### config.mk
export PLATFORM = asap7
export DESIGN_NAME = if_id_pipe_stage
export DESIGN_NICKNAME = d
export VERILOG_FILES = /design/src/rtl/mips_pkg.sv /design/src/rtl/if_id_skid_buf.sv /design/src/rtl/if_id_pipe_stage.sv
export SDC_FILE = /design/constraint.sdc
export NUM_CORES = 1
export LEC_CHECK = 0
export ABC_AREA = 1
export ABC_CLOCK_PERIOD_IN_PS = 850
export BUFFER_PORTS_ARGS = -buffer_cell BUFx2_ASAP7_75t_R
export CORE_UTILIZATION = 50
export CORNER = TC
export DETAILED_ROUTE_END_ITERATION = 16
export PLACE_DENSITY = 0.72
export SYNTH_ARGS = -nofsm -noshare
export SYNTH_HDL_FRONTEND = slang
export SYNTH_SLANG_ARGS = --single-unit
export TNS_END_PERCENT = 5
### constraint.sdc
# times in ps, capacitances in fF
create_clock -name clk -period 850 [get_ports clk]
set_input_delay 127.5 -clock clk [delete_from_list [all_inputs] [get_ports clk]]
set_output_delay 127.5 -clock clk [all_outputs]
set_load 2 [all_outputs]
### src/rtl/mips_pkg.sv
// Shared MIPS definitions for the IF/ID pipeline stage.
// Contents: opcode constants, the NOP word, instruction field bit
// positions and a 16-to-32 bit sign-extension helper.
package mips_pkg;

  localparam logic [5:0] OP_RTYPE = 6'h00;
  localparam logic [5:0] OP_J     = 6'h02;
  localparam logic [5:0] OP_BEQ   = 6'h04;
  localparam logic [5:0] OP_LW    = 6'h23;
  localparam logic [5:0] OP_SW    = 6'h2B;

  // sll $0,$0,0
  localparam logic [31:0] NOP_WORD = 32'h0000_0000;

  localparam int OPC_HI = 31;
  localparam int OPC_LO = 26;
  localparam int RS_HI  = 25;
  localparam int RS_LO  = 21;
  localparam int RT_HI  = 20;
  localparam int RT_LO  = 16;
  localparam int RD_HI  = 15;
  localparam int RD_LO  = 11;
  localparam int SH_HI  = 10;
  localparam int SH_LO  = 6;
  localparam int FN_HI  = 5;
  localparam int FN_LO  = 0;
  localparam int IMM_HI = 15;
  localparam int IMM_LO = 0;
  localparam int JI_HI  = 25;
  localparam int JI_LO  = 0;

  function automatic logic [31:0] sext16(input logic [15:0] v);
    return {{16{v[15]}}, v};
  endfunction

endpackage

### src/rtl/if_id_skid_buf.sv
// Generic two-entry valid/ready skid buffer.
// A main entry drives the output; a skid entry catches a beat that
// arrives while main is held. in_ready_o comes straight from a flop
// (!skid valid), so there is no combinational path from out_ready_i.
// Ports:
//   clk_i, rst_i        clock, async active-high reset
//   flush_i             drop both entries; an incoming beat is discarded
//   in_valid_i/in_ready_o/in_data_i    upstream handshake and data
//   out_valid_o/out_ready_i/out_data_o downstream handshake and data
//   skid_valid_o        skid entry occupied (used for flush accounting)
module if_id_skid_buf #(
  parameter int W = 64
) (
  input  logic         clk_i,
  input  logic         rst_i,
  input  logic         flush_i,
  input  logic         in_valid_i,
  output logic         in_ready_o,
  input  logic [W-1:0] in_data_i,
  input  logic         out_ready_i,
  output logic         out_valid_o,
  output logic [W-1:0] out_data_o,
  output logic         skid_valid_o
);

  logic         main_valid_q, main_valid_d;
  logic [W-1:0] main_data_q, main_data_d;
  logic         skid_valid_q, skid_valid_d;
  logic [W-1:0] skid_data_q, skid_data_d;
  logic         acc, deq;

  assign in_ready_o   = !skid_valid_q;
  assign out_valid_o  = main_valid_q;
  assign out_data_o   = main_data_q;
  assign skid_valid_o = skid_valid_q;

  assign acc = in_valid_i && !skid_valid_q && !flush_i;
  assign deq = main_valid_q && out_ready_i;

  always_comb begin
    main_valid_d = main_valid_q;
    main_data_d  = main_data_q;
    skid_valid_d = skid_valid_q;
    skid_data_d  = skid_data_q;
    if (flush_i) begin
      main_valid_d = 1'b0;
      skid_valid_d = 1'b0;
    end else if (!main_valid_q || deq) begin
      if (skid_valid_q) begin
        // in_ready is low while skid is full, so nothing arrives here
        main_valid_d = 1'b1;
        main_data_d  = skid_data_q;
        skid_valid_d = 1'b0;
      end else begin
        main_valid_d = acc;
        if (acc) main_data_d = in_data_i;
      end
    end else if (acc) begin
      skid_valid_d = 1'b1;
      skid_data_d  = in_data_i;
    end
  end

  always_ff @(posedge clk_i or posedge rst_i) begin
    if (rst_i) begin
      main_valid_q <= 1'b0;
      main_data_q  <= '0;
      skid_valid_q <= 1'b0;
      skid_data_q  <= '0;
    end else begin
      main_valid_q <= main_valid_d;
      main_data_q  <= main_data_d;
      skid_valid_q <= skid_valid_d;
      skid_data_q  <= skid_data_d;
    end
  end

endmodule

### src/rtl/if_id_pipe_stage.sv
// IF/ID pipeline register with valid/ready handshake, flush, optional
// skid buffer and bubble (NOP) insertion.
// Ports:
//   clk, rst                   clock, async active-high reset
//   in_valid/in_ready          IF handshake; in_pc_plus_four, in_instruction
//   stall, flush, out_ready    ID-side hold, squash and consume
//   out_valid                  held beat valid
//   pc_plus_four .. jump_index decoded fields of the held instruction
//   flush_count                saturating count of squashed valid beats
module if_id_pipe_stage
  import mips_pkg::*;
#(
  parameter int PC_W        = 32,
  parameter int SKID_EN     = 1,
  parameter int ZERO_BUBBLE = 1
) (
  input  logic            clk,
  input  logic            rst,
  input  logic            in_valid,
  output logic            in_ready,
  input  logic [PC_W-1:0] in_pc_plus_four,
  input  logic [31:0]     in_instruction,
  input  logic            stall,
  input  logic            flush,
  input  logic            out_ready,
  output logic            out_valid,
  output logic [PC_W-1:0] pc_plus_four,
  output logic [5:0]      op_code,
  output logic [4:0]      rs,
  output logic [4:0]      rt,
  output logic [4:0]      rd,
  output logic [4:0]      shamt,
  output logic [5:0]      funct,
  output logic [15:0]     immediate,
  output logic [31:0]     imm_sext,
  output logic [25:0]     jump_index,
  output logic [7:0]      flush_count
);

  localparam int DW = PC_W + 32;

  logic            cons_ready;
  logic            main_valid;
  logic [DW-1:0]   main_data;
  logic            skid_valid;
  logic [7:0]      flush_cnt_q, flush_cnt_d;
  logic [8:0]      flush_sum;
  logic            show;
  logic [31:0]     instr_vis;
  logic [PC_W-1:0] pc_vis;

  assign cons_ready = out_ready && !stall;

  if (SKID_EN != 0) begin : g_skid
    if_id_skid_buf #(.W(DW)) u_skid (
      .clk_i        (clk),
      .rst_i        (rst),
      .flush_i      (flush),
      .in_valid_i   (in_valid),
      .in_ready_o   (in_ready),
      .in_data_i    ({in_pc_plus_four, in_instruction}),
      .out_ready_i  (cons_ready),
      .out_valid_o  (main_valid),
      .out_data_o   (main_data),
      .skid_valid_o (skid_valid)
    );
  end else begin : g_noskid
    logic          valid_q;
    logic [DW-1:0] data_q;
    logic          acc;

    assign in_ready   = !valid_q || cons_ready;
    assign acc        = in_valid && in_ready && !flush;
    assign main_valid = valid_q;
    assign main_data  = data_q;
    assign skid_valid = 1'b0;

    always_ff @(posedge clk or posedge rst) begin
      if (rst) begin
        valid_q <= 1'b0;
        data_q  <= '0;
      end else if (flush) begin
        valid_q <= 1'b0;
      end else if (acc) begin
        valid_q <= 1'b1;
        data_q  <= {in_pc_plus_four, in_instruction};
      end else if (valid_q && cons_ready) begin
        valid_q <= 1'b0;
      end
    end
  end

  // Squashed beats are main + skid; the beat offered during flush is not counted.
  always_comb begin
    flush_sum   = {1'b0, flush_cnt_q} + 9'(main_valid) + 9'(skid_valid);
    flush_cnt_d = flush_cnt_q;
    if (flush) flush_cnt_d = flush_sum[8] ? 8'hFF : flush_sum[7:0];
  end

  always_ff @(posedge clk or posedge rst) begin
    if (rst) flush_cnt_q <= '0;
    else     flush_cnt_q <= flush_cnt_d;
  end

  assign out_valid   = main_valid;
  assign flush_count = flush_cnt_q;

  // Decode slices the stored word only; the bubble mask uses registered valid.
  assign show      = main_valid || (ZERO_BUBBLE == 0);
  assign instr_vis = show ? main_data[31:0] : NOP_WORD;
  assign pc_vis    = show ? main_data[DW-1:32] : '0;

  assign pc_plus_four = pc_vis;
  assign op_code      = instr_vis[OPC_HI:OPC_LO];
  assign rs           = instr_vis[RS_HI:RS_LO];
  assign rt           = instr_vis[RT_HI:RT_LO];
  assign rd           = instr_vis[RD_HI:RD_LO];
  assign shamt        = instr_vis[SH_HI:SH_LO];
  assign funct        = instr_vis[FN_HI:FN_LO];
  assign immediate    = instr_vis[IMM_HI:IMM_LO];
  assign imm_sext     = sext16(instr_vis[IMM_HI:IMM_LO]);
  assign jump_index   = instr_vis[JI_HI:JI_LO];

endmodule

# --- Word level (Yosys, flattened, before mapping) ---
# Index checks and enable logic that the tools add are counted.
totals:
  register_bits: 138
  latchBits: 0
  ramBits: 0
  rom_bits: 0
  wordCells: 34
  mem_count: 0
classes:
  addsub: 2
  multipliers: 0
  div_mod_pow: 0
  magnitude_cmp: 0
  n_eq_ne: 0
  shifts: 0
  mux: 11
  bitwise: 2
  reduce_logical: 14
op_table:
  columns: ["operator", "n"]
  rows:
  - ["two-way mux 64 bit", 2]
  - ["two-way mux 32 bit", 2]
  - ["adder 8 x 1 -> 9 bit", 1]
  - ["adder 9 x 1 -> 9 bit", 1]
  - ["two-way mux 8 bit", 1]
  - ["two-way mux 1 bit", 6]
  - ["AND reduction 3 bit", 2]
  - ["logical AND 1 bit", 4]
  - ["logical NOT 1 bit", 4]
  - ["nonzero test 2 bit", 2]
  - ["nonzero test 3 bit", 1]
  - ["NOT 1 bit", 2]
  - ["logical OR 1 bit", 1]

# --- Depth between registers and ports, before layout ---
# Gate-level depths: netlist of the first run.
logic_depth:
  word_depth: 6
  mapped_depth: 8
  mapped_depth_nobuf: 6

# --- Modules after synthesis ---
# Synthesis of the first run repeated with hierarchy kept, for this count alone.
unflattened:
  hier_cells: 994
  hier_area_um2: 145.231
by_module_without_submodules:
  columns: ["mod", "n_inst", "cells_per_inst", "area_each_um2", "seq_area_each_um2"]
  rows:
  - ["if_id_skid_buf", 1, 785, 124.528, 49.280]
  - ["if_id_pipe_stage", 1, 209, 20.704, 3.033]

# --- Worst setup path after synthesis of the first run ---
# No wires, ideal clock.
synth_path:
  path_kind: "register -> output"
  from: "register g_skid.u_skid.main_valid_q (netlist: g_skid.u_skid.out_valid_o)"
  to: "output port imm_sext[16]"
  arrival_time_ps: 255.8
  slack_ps: 466.7
  stages_incl_launch_ff: 5
  cell_sequence: "DFFASRHQNx1 -> BUFx2 -> BUFx2 -> NOR2x1 -> BUFx2"
synth_between:
  elab_chain_len: 1
synth_rtl:
  columns: ["element", "line", "rtl"]
  rows:
  - ["start, declared", "if_id_skid_buf.sv:26", "logic main_valid_q, main_valid_d;"]
  - ["start signal, assigned", "if_id_skid_buf.sv:71", "main_valid_q <= main_valid_d;"]
  - ["two-way mux 32 bit", "if_id_pipe_stage.sv:110", "assign instr_vis = show ? main_data[31:0] : NOP_WORD;"]
  - ["end, declared", "if_id_pipe_stage.sv:35", "output logic [31:0] imm_sext,"]
# No other way between the ends.

# --- Final worst setup path of the first run ---
layout_path:
  from: "register g_skid.u_skid.skid_valid_q (netlist: g_skid.u_skid.skid_valid_o)"
  to: "register g_skid.u_skid.main_data_q[6] (netlist: g_skid.u_skid.out_data_o[6])"
layout_between:
  elab_chain_len: 5
  word_cells_on_any_way: 6
layout_rtl:
  columns: ["element", "line", "rtl"]
  rows:
  - ["start, declared", "if_id_skid_buf.sv:28", "logic skid_valid_q, skid_valid_d;"]
  - ["start signal, assigned", "if_id_skid_buf.sv:73", "skid_valid_q <= skid_valid_d;"]
  - ["logical NOT 1 bit", "if_id_skid_buf.sv:37", "assign acc = in_valid_i && !skid_valid_q && !flush_i;"]
  - ["logical AND 1 bit (2 in series)", "if_id_skid_buf.sv:37", null]
  - ["nonzero test 2 bit (no line)", null, null]
  - ["AND reduction 3 bit (no line)", null, null]
  - ["end signal, assigned", "if_id_skid_buf.sv:72", "main_data_q <= main_data_d;"]
  - ["end, declared", "if_id_skid_buf.sv:27", "logic [W-1:0] main_data_q, main_data_d;"]
# Parallel ways exist; a longest one is shown, timed or not.
# A chain may end at the register's enable or synchronous reset.

==> results.tsv, run 1 <==
metric	value	unit
postSynthAreaPerCell	0.132	µm²
drt_drc_violations_left	0	
n_diodes	0	
global_route.overflow_total	0	
power-per-cell-area	4800	mW/mm²
std_cell_rows	58	
die_h	17.8	µm
layout.cells.most_common	BUFx2_ASAP7_75t_R	
irDropWorstVdd	1520	µV
via_total_after_detailed_routing	8325	
worst_slew_pin_slew	291	ps
worstSetupStartpointType	register	
synth_area	124	µm²
post-layout-total-power	0.684	mW
tritoncts	built	
hp-start	in_pc_plus_four[20]	
pin_count	218	
post_detailed_route_via_to_cell_ratio	6.35	
floorplan_core_area	246	µm²
r2r_start	g_skid.u_skid.skid_valid_o$_DFFE_PP0P_	
worst-setup-path-type	reg -> reg	
seqCellArea	52.3	µm²
numClockSinks	138	
cell_depth_of_the_worst_min_delay_path	3	
synthDistinctLibCells	25	
cts_hold_buffers	0	
cts-buffers-inserted	17	
number_of_h_tree_levels	4	
postCtsSetupRepairBufs	0	
die-area	316	µm²
die_width	17.8	µm
post_synthesis_instance_total	941	
cp-end-kind	register	
routabilityCongestion	0.530	
post-route-min-period	500	ps
hold-path-endpoint	g_skid.u_skid.skid_data_q[52]$_DFFE_PP0P_	
power_leakage	91.3	nW
final.fill_count	1364	
post_cts_resized	0	
place.detailed.hpwl	1560	µm
timing.max_cap.violations	0	
multiInputGateArea	53.2	µm²
drt_first_pass_iters	4	
area_overhead_of_the_layout_relative_to_synthesis	14.6	%
cts.path.max_buffers	2	
buffer_ports.inserted	217	
timing.final.hold_violations	0	
synth.ff_latch_count	138	
initial_core_util	50.5	%
timing_max_transition_violations_final	0	
ant_nets	0	
design.final.nets	1252	
timing.clock.skew	4.81	ps
grt_use_total	9.22	%
first_iter_violations	135	
clock_tree.root_cell	BUFx4_ASAP7_75t_R	
final_setup_violations	0	
detail_route.wl_per_cell	1.81	µm
worst_case_register_to_register_setup_slack	350	ps
slew-limit-headroom	9.20	%
final_sum_of_negative_setup_slack	0	ps
grt_pass1_vias	7848	
layout.cells.most_common_list	BUFx2_ASAP7_75t_R (218), DFFASRHQNx1_ASAP7_75t_R (138), TIEHIx1_ASAP7_75t_R (138)	
yosys_warnings	1	
final_layout_size_suffix_gt1_share	23.0	%
route.final.wire_length	2370	µm
synth_seq_area_share	42.1	%
worstPathMaxFanout	54	
clkTransAtPathRegs	17	ps
final_clock_period_utilization_by_the_worst_path	58.9	%
min_path_type	in -> reg	
max_clock_freq	2.00	GHz
grt_pass1_wl	3870	µm
clock_network_latency_to_the_later_pin_of_the_worst_skew_pair	83	ps
rsz0062_at_grt	no	
r2r.worst_path.cells	5	
crit_required	924	ps
worst_r2r_endpoint	g_skid.u_skid.out_data_o[6]$_DFFE_PP0P_	
grt_max_degree	81	
critical_path_arrival	574	ps
run_status	complete, no violations	
## cell usage after synthesis (all sizes together)
master / instances / share of area (%)
DFFASRHQN: 138 / 42
OAI21: 133 / 12
NAND2: 92 / 6.8
TIEHI: 1 / 0.035
INV: 129 / 4.6
OR2: 1 / 0.070
XOR2: 1 / 0.13
AOI21: 51 / 4.8
NOR3: 3 / 0.39
AND2: 2 / 0.19
BUF: 141 / 11
NAND3: 4 / 0.52
FA: 1 / 0.16
AND3: 1 / 0.16
NOR2: 135 / 9.5
AO21: 106 / 7.5
OA21: 2 / 0.16
## state kept, by name (all words and copies together), names as in the netlist
name / count
g_skid.u_skid.out_data_o: 64
g_skid.u_skid.skid_data_q: 64
flush_count: 8
g_skid.u_skid.out_valid_o: 1
g_skid.u_skid.skid_valid_o: 1
## cell families (layout without fill, tap and decap cells)
group,after synthesis,in the layout,share of synthesized area [%]
AOI/OAI and AO/OA,292,292,24.9
buffers and inverters,270,386,15.1
adders and majority gates,1,1,0.164
DFF,138,138,42.1
other,1,138,0.0352
and+or+nand+nor,238,238,17.6
xor gates and xnor gates,1,1,0.129
## through the flow
step	hold WS (ps)	cells	setup WS, ps	area, µm²	utilization [%]
2_1_floorplan	65.7	1078	350	130	-
3_3_place_gp	67.7	1278	353	137	55.7
3_5_place_dp	68.1	1278	351	137	55.7
4_1_cts	61.2	1310	346	142	57.9
5_1_grt	57.9	1310	328	142	57.9
6_report	63.0	1310	350	142	57.9
## cell type report
| cell class | count | share of cell area, % |
|---|---|---|
| Inverter | 129 | 4.04 |
| Clock inverter | 11 | 0.860 |
| Tap cell | 116 | 2.37 |
| Tie cell | 138 | 4.24 |
| Multi-Input combinational cell | 532 | 37.3 |
| Clock buffer | 21 | 2.85 |
| Timing Repair Buffer | 225 | 11.6 |
| Sequential cell | 138 | 36.7 |
## worst max-delay path by stage
| stage | to | start | cells after the start | slack [ps] |
|---|---|---|---|---|
| 2_1_floorplan | flush_count[0]$_DFFE_PP0P_ | rst | 1 | 350 |
| 3_3_place_gp | g_skid.u_skid.out_data_o[8]$_DFFE_PP0P_ | in_valid | 6 | 353 |
| 3_5_place_dp | g_skid.u_skid.out_data_o[6]$_DFFE_PP0P_ | g_skid.u_skid.skid_valid_o$_DFFE_PP0P_ | 5 | 351 |
| 4_1_cts | g_skid.u_skid.out_data_o[6]$_DFFE_PP0P_ | g_skid.u_skid.skid_valid_o$_DFFE_PP0P_ | 5 | 346 |
| 5_1_grt | g_skid.u_skid.out_data_o[8]$_DFFE_PP0P_ | g_skid.u_skid.skid_valid_o$_DFFE_PP0P_ | 5 | 328 |
| 6_report | g_skid.u_skid.out_data_o[6]$_DFFE_PP0P_ | g_skid.u_skid.skid_valid_o$_DFFE_PP0P_ | 5 | 350 |
## where the power goes
part	internal, mW	switching (mW)
combinational	0.0904	0.136
clock	0.105	0.0833
sequential	0.235	0.0345
total	0.431	0.254
## critical path, cell delays in order (launching register included)
cell and delay, ps:
DFFASRHQNx1_ASAP7_75t_R 54, BUFx3_ASAP7_75t_R 74, AO21x2_ASAP7_75t_R 115, OR2x2_ASAP7_75t_R 102, BUFx3_ASAP7_75t_R 94, OAI21x1_ASAP7_75t_R 23
## metal layers
layer / wire, µm / share of wire, % / GRT usage (%) / vias up
M1: - / - / - / 3203
M2: 928 / 39 / 21.7 / 4553
M3: 1140 / 48 / 18.2 / 460
M4: 220 / 9.3 / 3.14 / 109
M5: 78 / 3.3 / 2.41 / 0
M6: 0 / 0 / 0 / 0
M7: 0 / 0 / 0 / -
(Power assumes the default switching activity.)
==> inputs of run 2 (changes only) <==
--- a/config.mk
+++ b/config.mk
@@ -6,7 +6,7 @@
 export NUM_CORES = 1
 export LEC_CHECK = 0
 export ABC_AREA = 1
-export ABC_CLOCK_PERIOD_IN_PS = 850
+export ABC_CLOCK_PERIOD_IN_PS = 480
 export BUFFER_PORTS_ARGS = -buffer_cell BUFx2_ASAP7_75t_R
 export CORE_UTILIZATION = 50
 export CORNER = TC
==> constraint.sdc (replaced) <==
# times in ps, capacitances in fF
create_clock -name clk -period 480 [get_ports clk]
set_input_delay 72 -clock clk [delete_from_list [all_inputs] [get_ports clk]]
set_output_delay 72 -clock clk [all_outputs]
set_load 2 [all_outputs]
==> run 2 against run 1 <==
Sequential power grew 77%. Wire length grew 0.80%. Critical path depth shrank 2. Global-route usage grew 0.075 points. First-iteration DRC count grew 53%. Worst setup slack lost 320 ps. Sequential share of layout area is essentially flat. Combinational power grew 77%. Via count shrank 1.2%. Clock power grew 68%. Critical path type is now reg -> out. Critical endpoint is now imm_sext[24].
==> results.tsv, run 2 (synthesized netlist as in run 1, its figures left out) <==
metric	value	unit	change
run_status	complete, no violations		unchanged
design.final.nets	1255		was 1,252
worst_slew_pin_slew	299	ps	was 291 ps
postCtsSetupRepairBufs	0		unchanged
std_cell_rows	58		unchanged
place.detailed.hpwl	1560	µm	about the same
routabilityCongestion	0.557		was 0.530
timing.max_cap.violations	0		unchanged
die_h	17.8	µm	unchanged
die-area	316	µm²	unchanged
final_clock_period_utilization_by_the_worst_path	93.5	%	
crit_required	408	ps	was 924 ps
cpLargestDelayFamily	buffers and inverters		unchanged
cell_depth_of_the_worst_min_delay_path	3		unchanged
worstSetupStartpointType	register		unchanged
post-route-min-period	449	ps	
route.final.wire_length	2390	µm	was 2370 µm
grt_pass1_wl	3880	µm	was 3870 µm
numClockSinks	138		unchanged
grt_pass1_vias	7877		was 7,848
r2r.worst_path.cells	5		unchanged
via_total_after_detailed_routing	8222		was 8,325
ant_nets	0		unchanged
clock_tree.root_cell	BUFx4_ASAP7_75t_R		unchanged
grt_use_total	9.30	%	was 9.22%
min_path_type	in -> reg		unchanged
layout.cells.most_common_list	BUFx2_ASAP7_75t_R (218), DFFASRHQNx1_ASAP7_75t_R (138), TIEHIx1_ASAP7_75t_R (138)		unchanged
power-per-cell-area	8370	mW/mm²	was 4800 mW/mm²
tritoncts	built		unchanged
cts-buffers-inserted	17		unchanged
worst-setup-path-type	reg -> out		was reg -> reg
first_iter_violations	206		was 135
pin_count	218		unchanged
multiInputGateArea	53.2	µm²	unchanged
area_overhead_of_the_layout_relative_to_synthesis	14.7	%	was 14.6%
cp-end-kind	primary output		was register
final_layout_size_suffix_gt1_share	23.2	%	was 23.0%
number_of_h_tree_levels	4		unchanged
layout.cells.most_common	BUFx2_ASAP7_75t_R		unchanged
cts_hold_buffers	0		unchanged
cpPeakStageDelay	93	ps	was 115 ps
irDropWorstVdd	3310	µV	was 1520 µV
final.fill_count	1351		was 1,364
critical_path.slowest_cell	NOR2x1_ASAP7_75t_R		was AO21x2_ASAP7_75t_R
final_setup_violations	0		unchanged
design_area	143	µm²	was 142 µm²
max_clock_freq	2.23	GHz	
drt_drc_violations_left	0		unchanged
worstPathMaxFanout	65		was 54
die_width	17.8	µm	unchanged
global_route.overflow_total	0		unchanged
cts.path.max_buffers	2		unchanged
timing_max_transition_violations_final	0		unchanged
initial_core_util	50.5	%	unchanged
drt_first_pass_iters	3		was 4
detail_route.wl_per_cell	1.82	µm	was 1.81 µm
clkTransAtPathRegs	17	ps	about the same
timing.clock.skew	4.95	ps	was 4.81 ps
seqCellArea	52.3	µm²	unchanged
levels_on_crit_path	3		was 5
slew-limit-headroom	6.70	%	was 9.20%
clock_network_latency_to_the_later_pin_of_the_worst_skew_pair	84	ps	was 83 ps
post_detailed_route_via_to_cell_ratio	6.26		was 6.35
floorplan_core_area	246	µm²	unchanged
worstPathCellList	BUFx6f, NOR2x1, BUFx2		was BUFx3, AO21x2, OR2x2, BUFx3, OAI21x1
critical_path_arrival	377	ps	was 574 ps
final_sum_of_negative_setup_slack	0	ps	unchanged
n_diodes	0		unchanged
rsz0062_at_grt	no		unchanged
timing.final.hold_violations	0		unchanged
buffer_ports.inserted	217		unchanged
cp.buffers_inverters	2		unchanged
post_cts_resized	0		unchanged
power_leakage	92.0	nW	was 91.3 nW
post_dp_cell_area	138	µm²	was 137 µm²
grt_max_degree	128		was 81
==> run 2: worst paths after layout <==
path	from	to	slack [ps]
setup / recovery	g_skid.u_skid.out_valid_o$_DFFE_PP0P_	imm_sext[24]	31
hold / removal	in_pc_plus_four[20]	g_skid.u_skid.skid_data_q[52]$_DFFE_PP0P_	7
setup reg to reg	g_skid.u_skid.out_valid_o$_DFFE_PP0P_	g_skid.u_skid.skid_data_q[53]$_DFFE_PP0P_	139
hold reg to reg	g_skid.u_skid.skid_data_q[27]$_DFFE_PP0P_	g_skid.u_skid.out_data_o[27]$_DFFE_PP0P_	67
max in group asynchronous	rst	g_skid.u_skid.skid_data_q[60]$_DFFE_PP0P_	317
min in group asynchronous	rst	g_skid.u_skid.out_data_o[21]$_DFFE_PP0P_	13
==> run 2: cell type report <==
type                       instances  area share (%)
inverter                         129            4.04
tap                              116            2.37
clock buffer                      19            2.54
timing repair buffer             228            12.0
tie                              138            4.23
clock inverter                    13           0.818
sequential                       138            36.7
multi-input combinational        532            37.3
==> run 2: power by group <==
group,leakage (nW),internal (mW),switching [mW],total [mW]
sequential,24.1,0.417,0.0606,0.478
combinational,61.1,0.161,0.240,0.401
clock,6.72,0.168,0.147,0.315
==> run 2: tightest hold or removal path, cell delays in order <==
cell,delay [ps]
BUFx2_ASAP7_75t_R,15
INVx1_ASAP7_75t_R,10
AOI21x1_ASAP7_75t_R,10
==> run 2: metrics by stage <==
step                hold WS, ps  total power, mW  instances  util [%]  worst slack, ps
detailed placement         67.9            0.889       1281      56.0              128
global route               3.34             1.24       1313      57.9             13.4
finish                     7.44             1.19       1313      57.9             31.4
CTS                        5.79             1.20       1313      57.9             35.6
floorplan                  65.7            0.830       1078         -             35.2
global placement           67.6            0.883       1281      56.0              128
==> run 2: layer usage <==
| metal | global-route usage [%] | wire length (µm) | up-vias |
|---|---|---|---|
| M1 | - | - | 3209 |
| M2 | 21.5 | 903 | 4478 |
| M7 | 0 | 0 | - |
| M6 | 0 | 0 | 0 |
| M3 | 18.8 | 1190 | 423 |
| M5 | 2.78 | 85 | 0 |
| M4 | 2.62 | 210 | 112 |
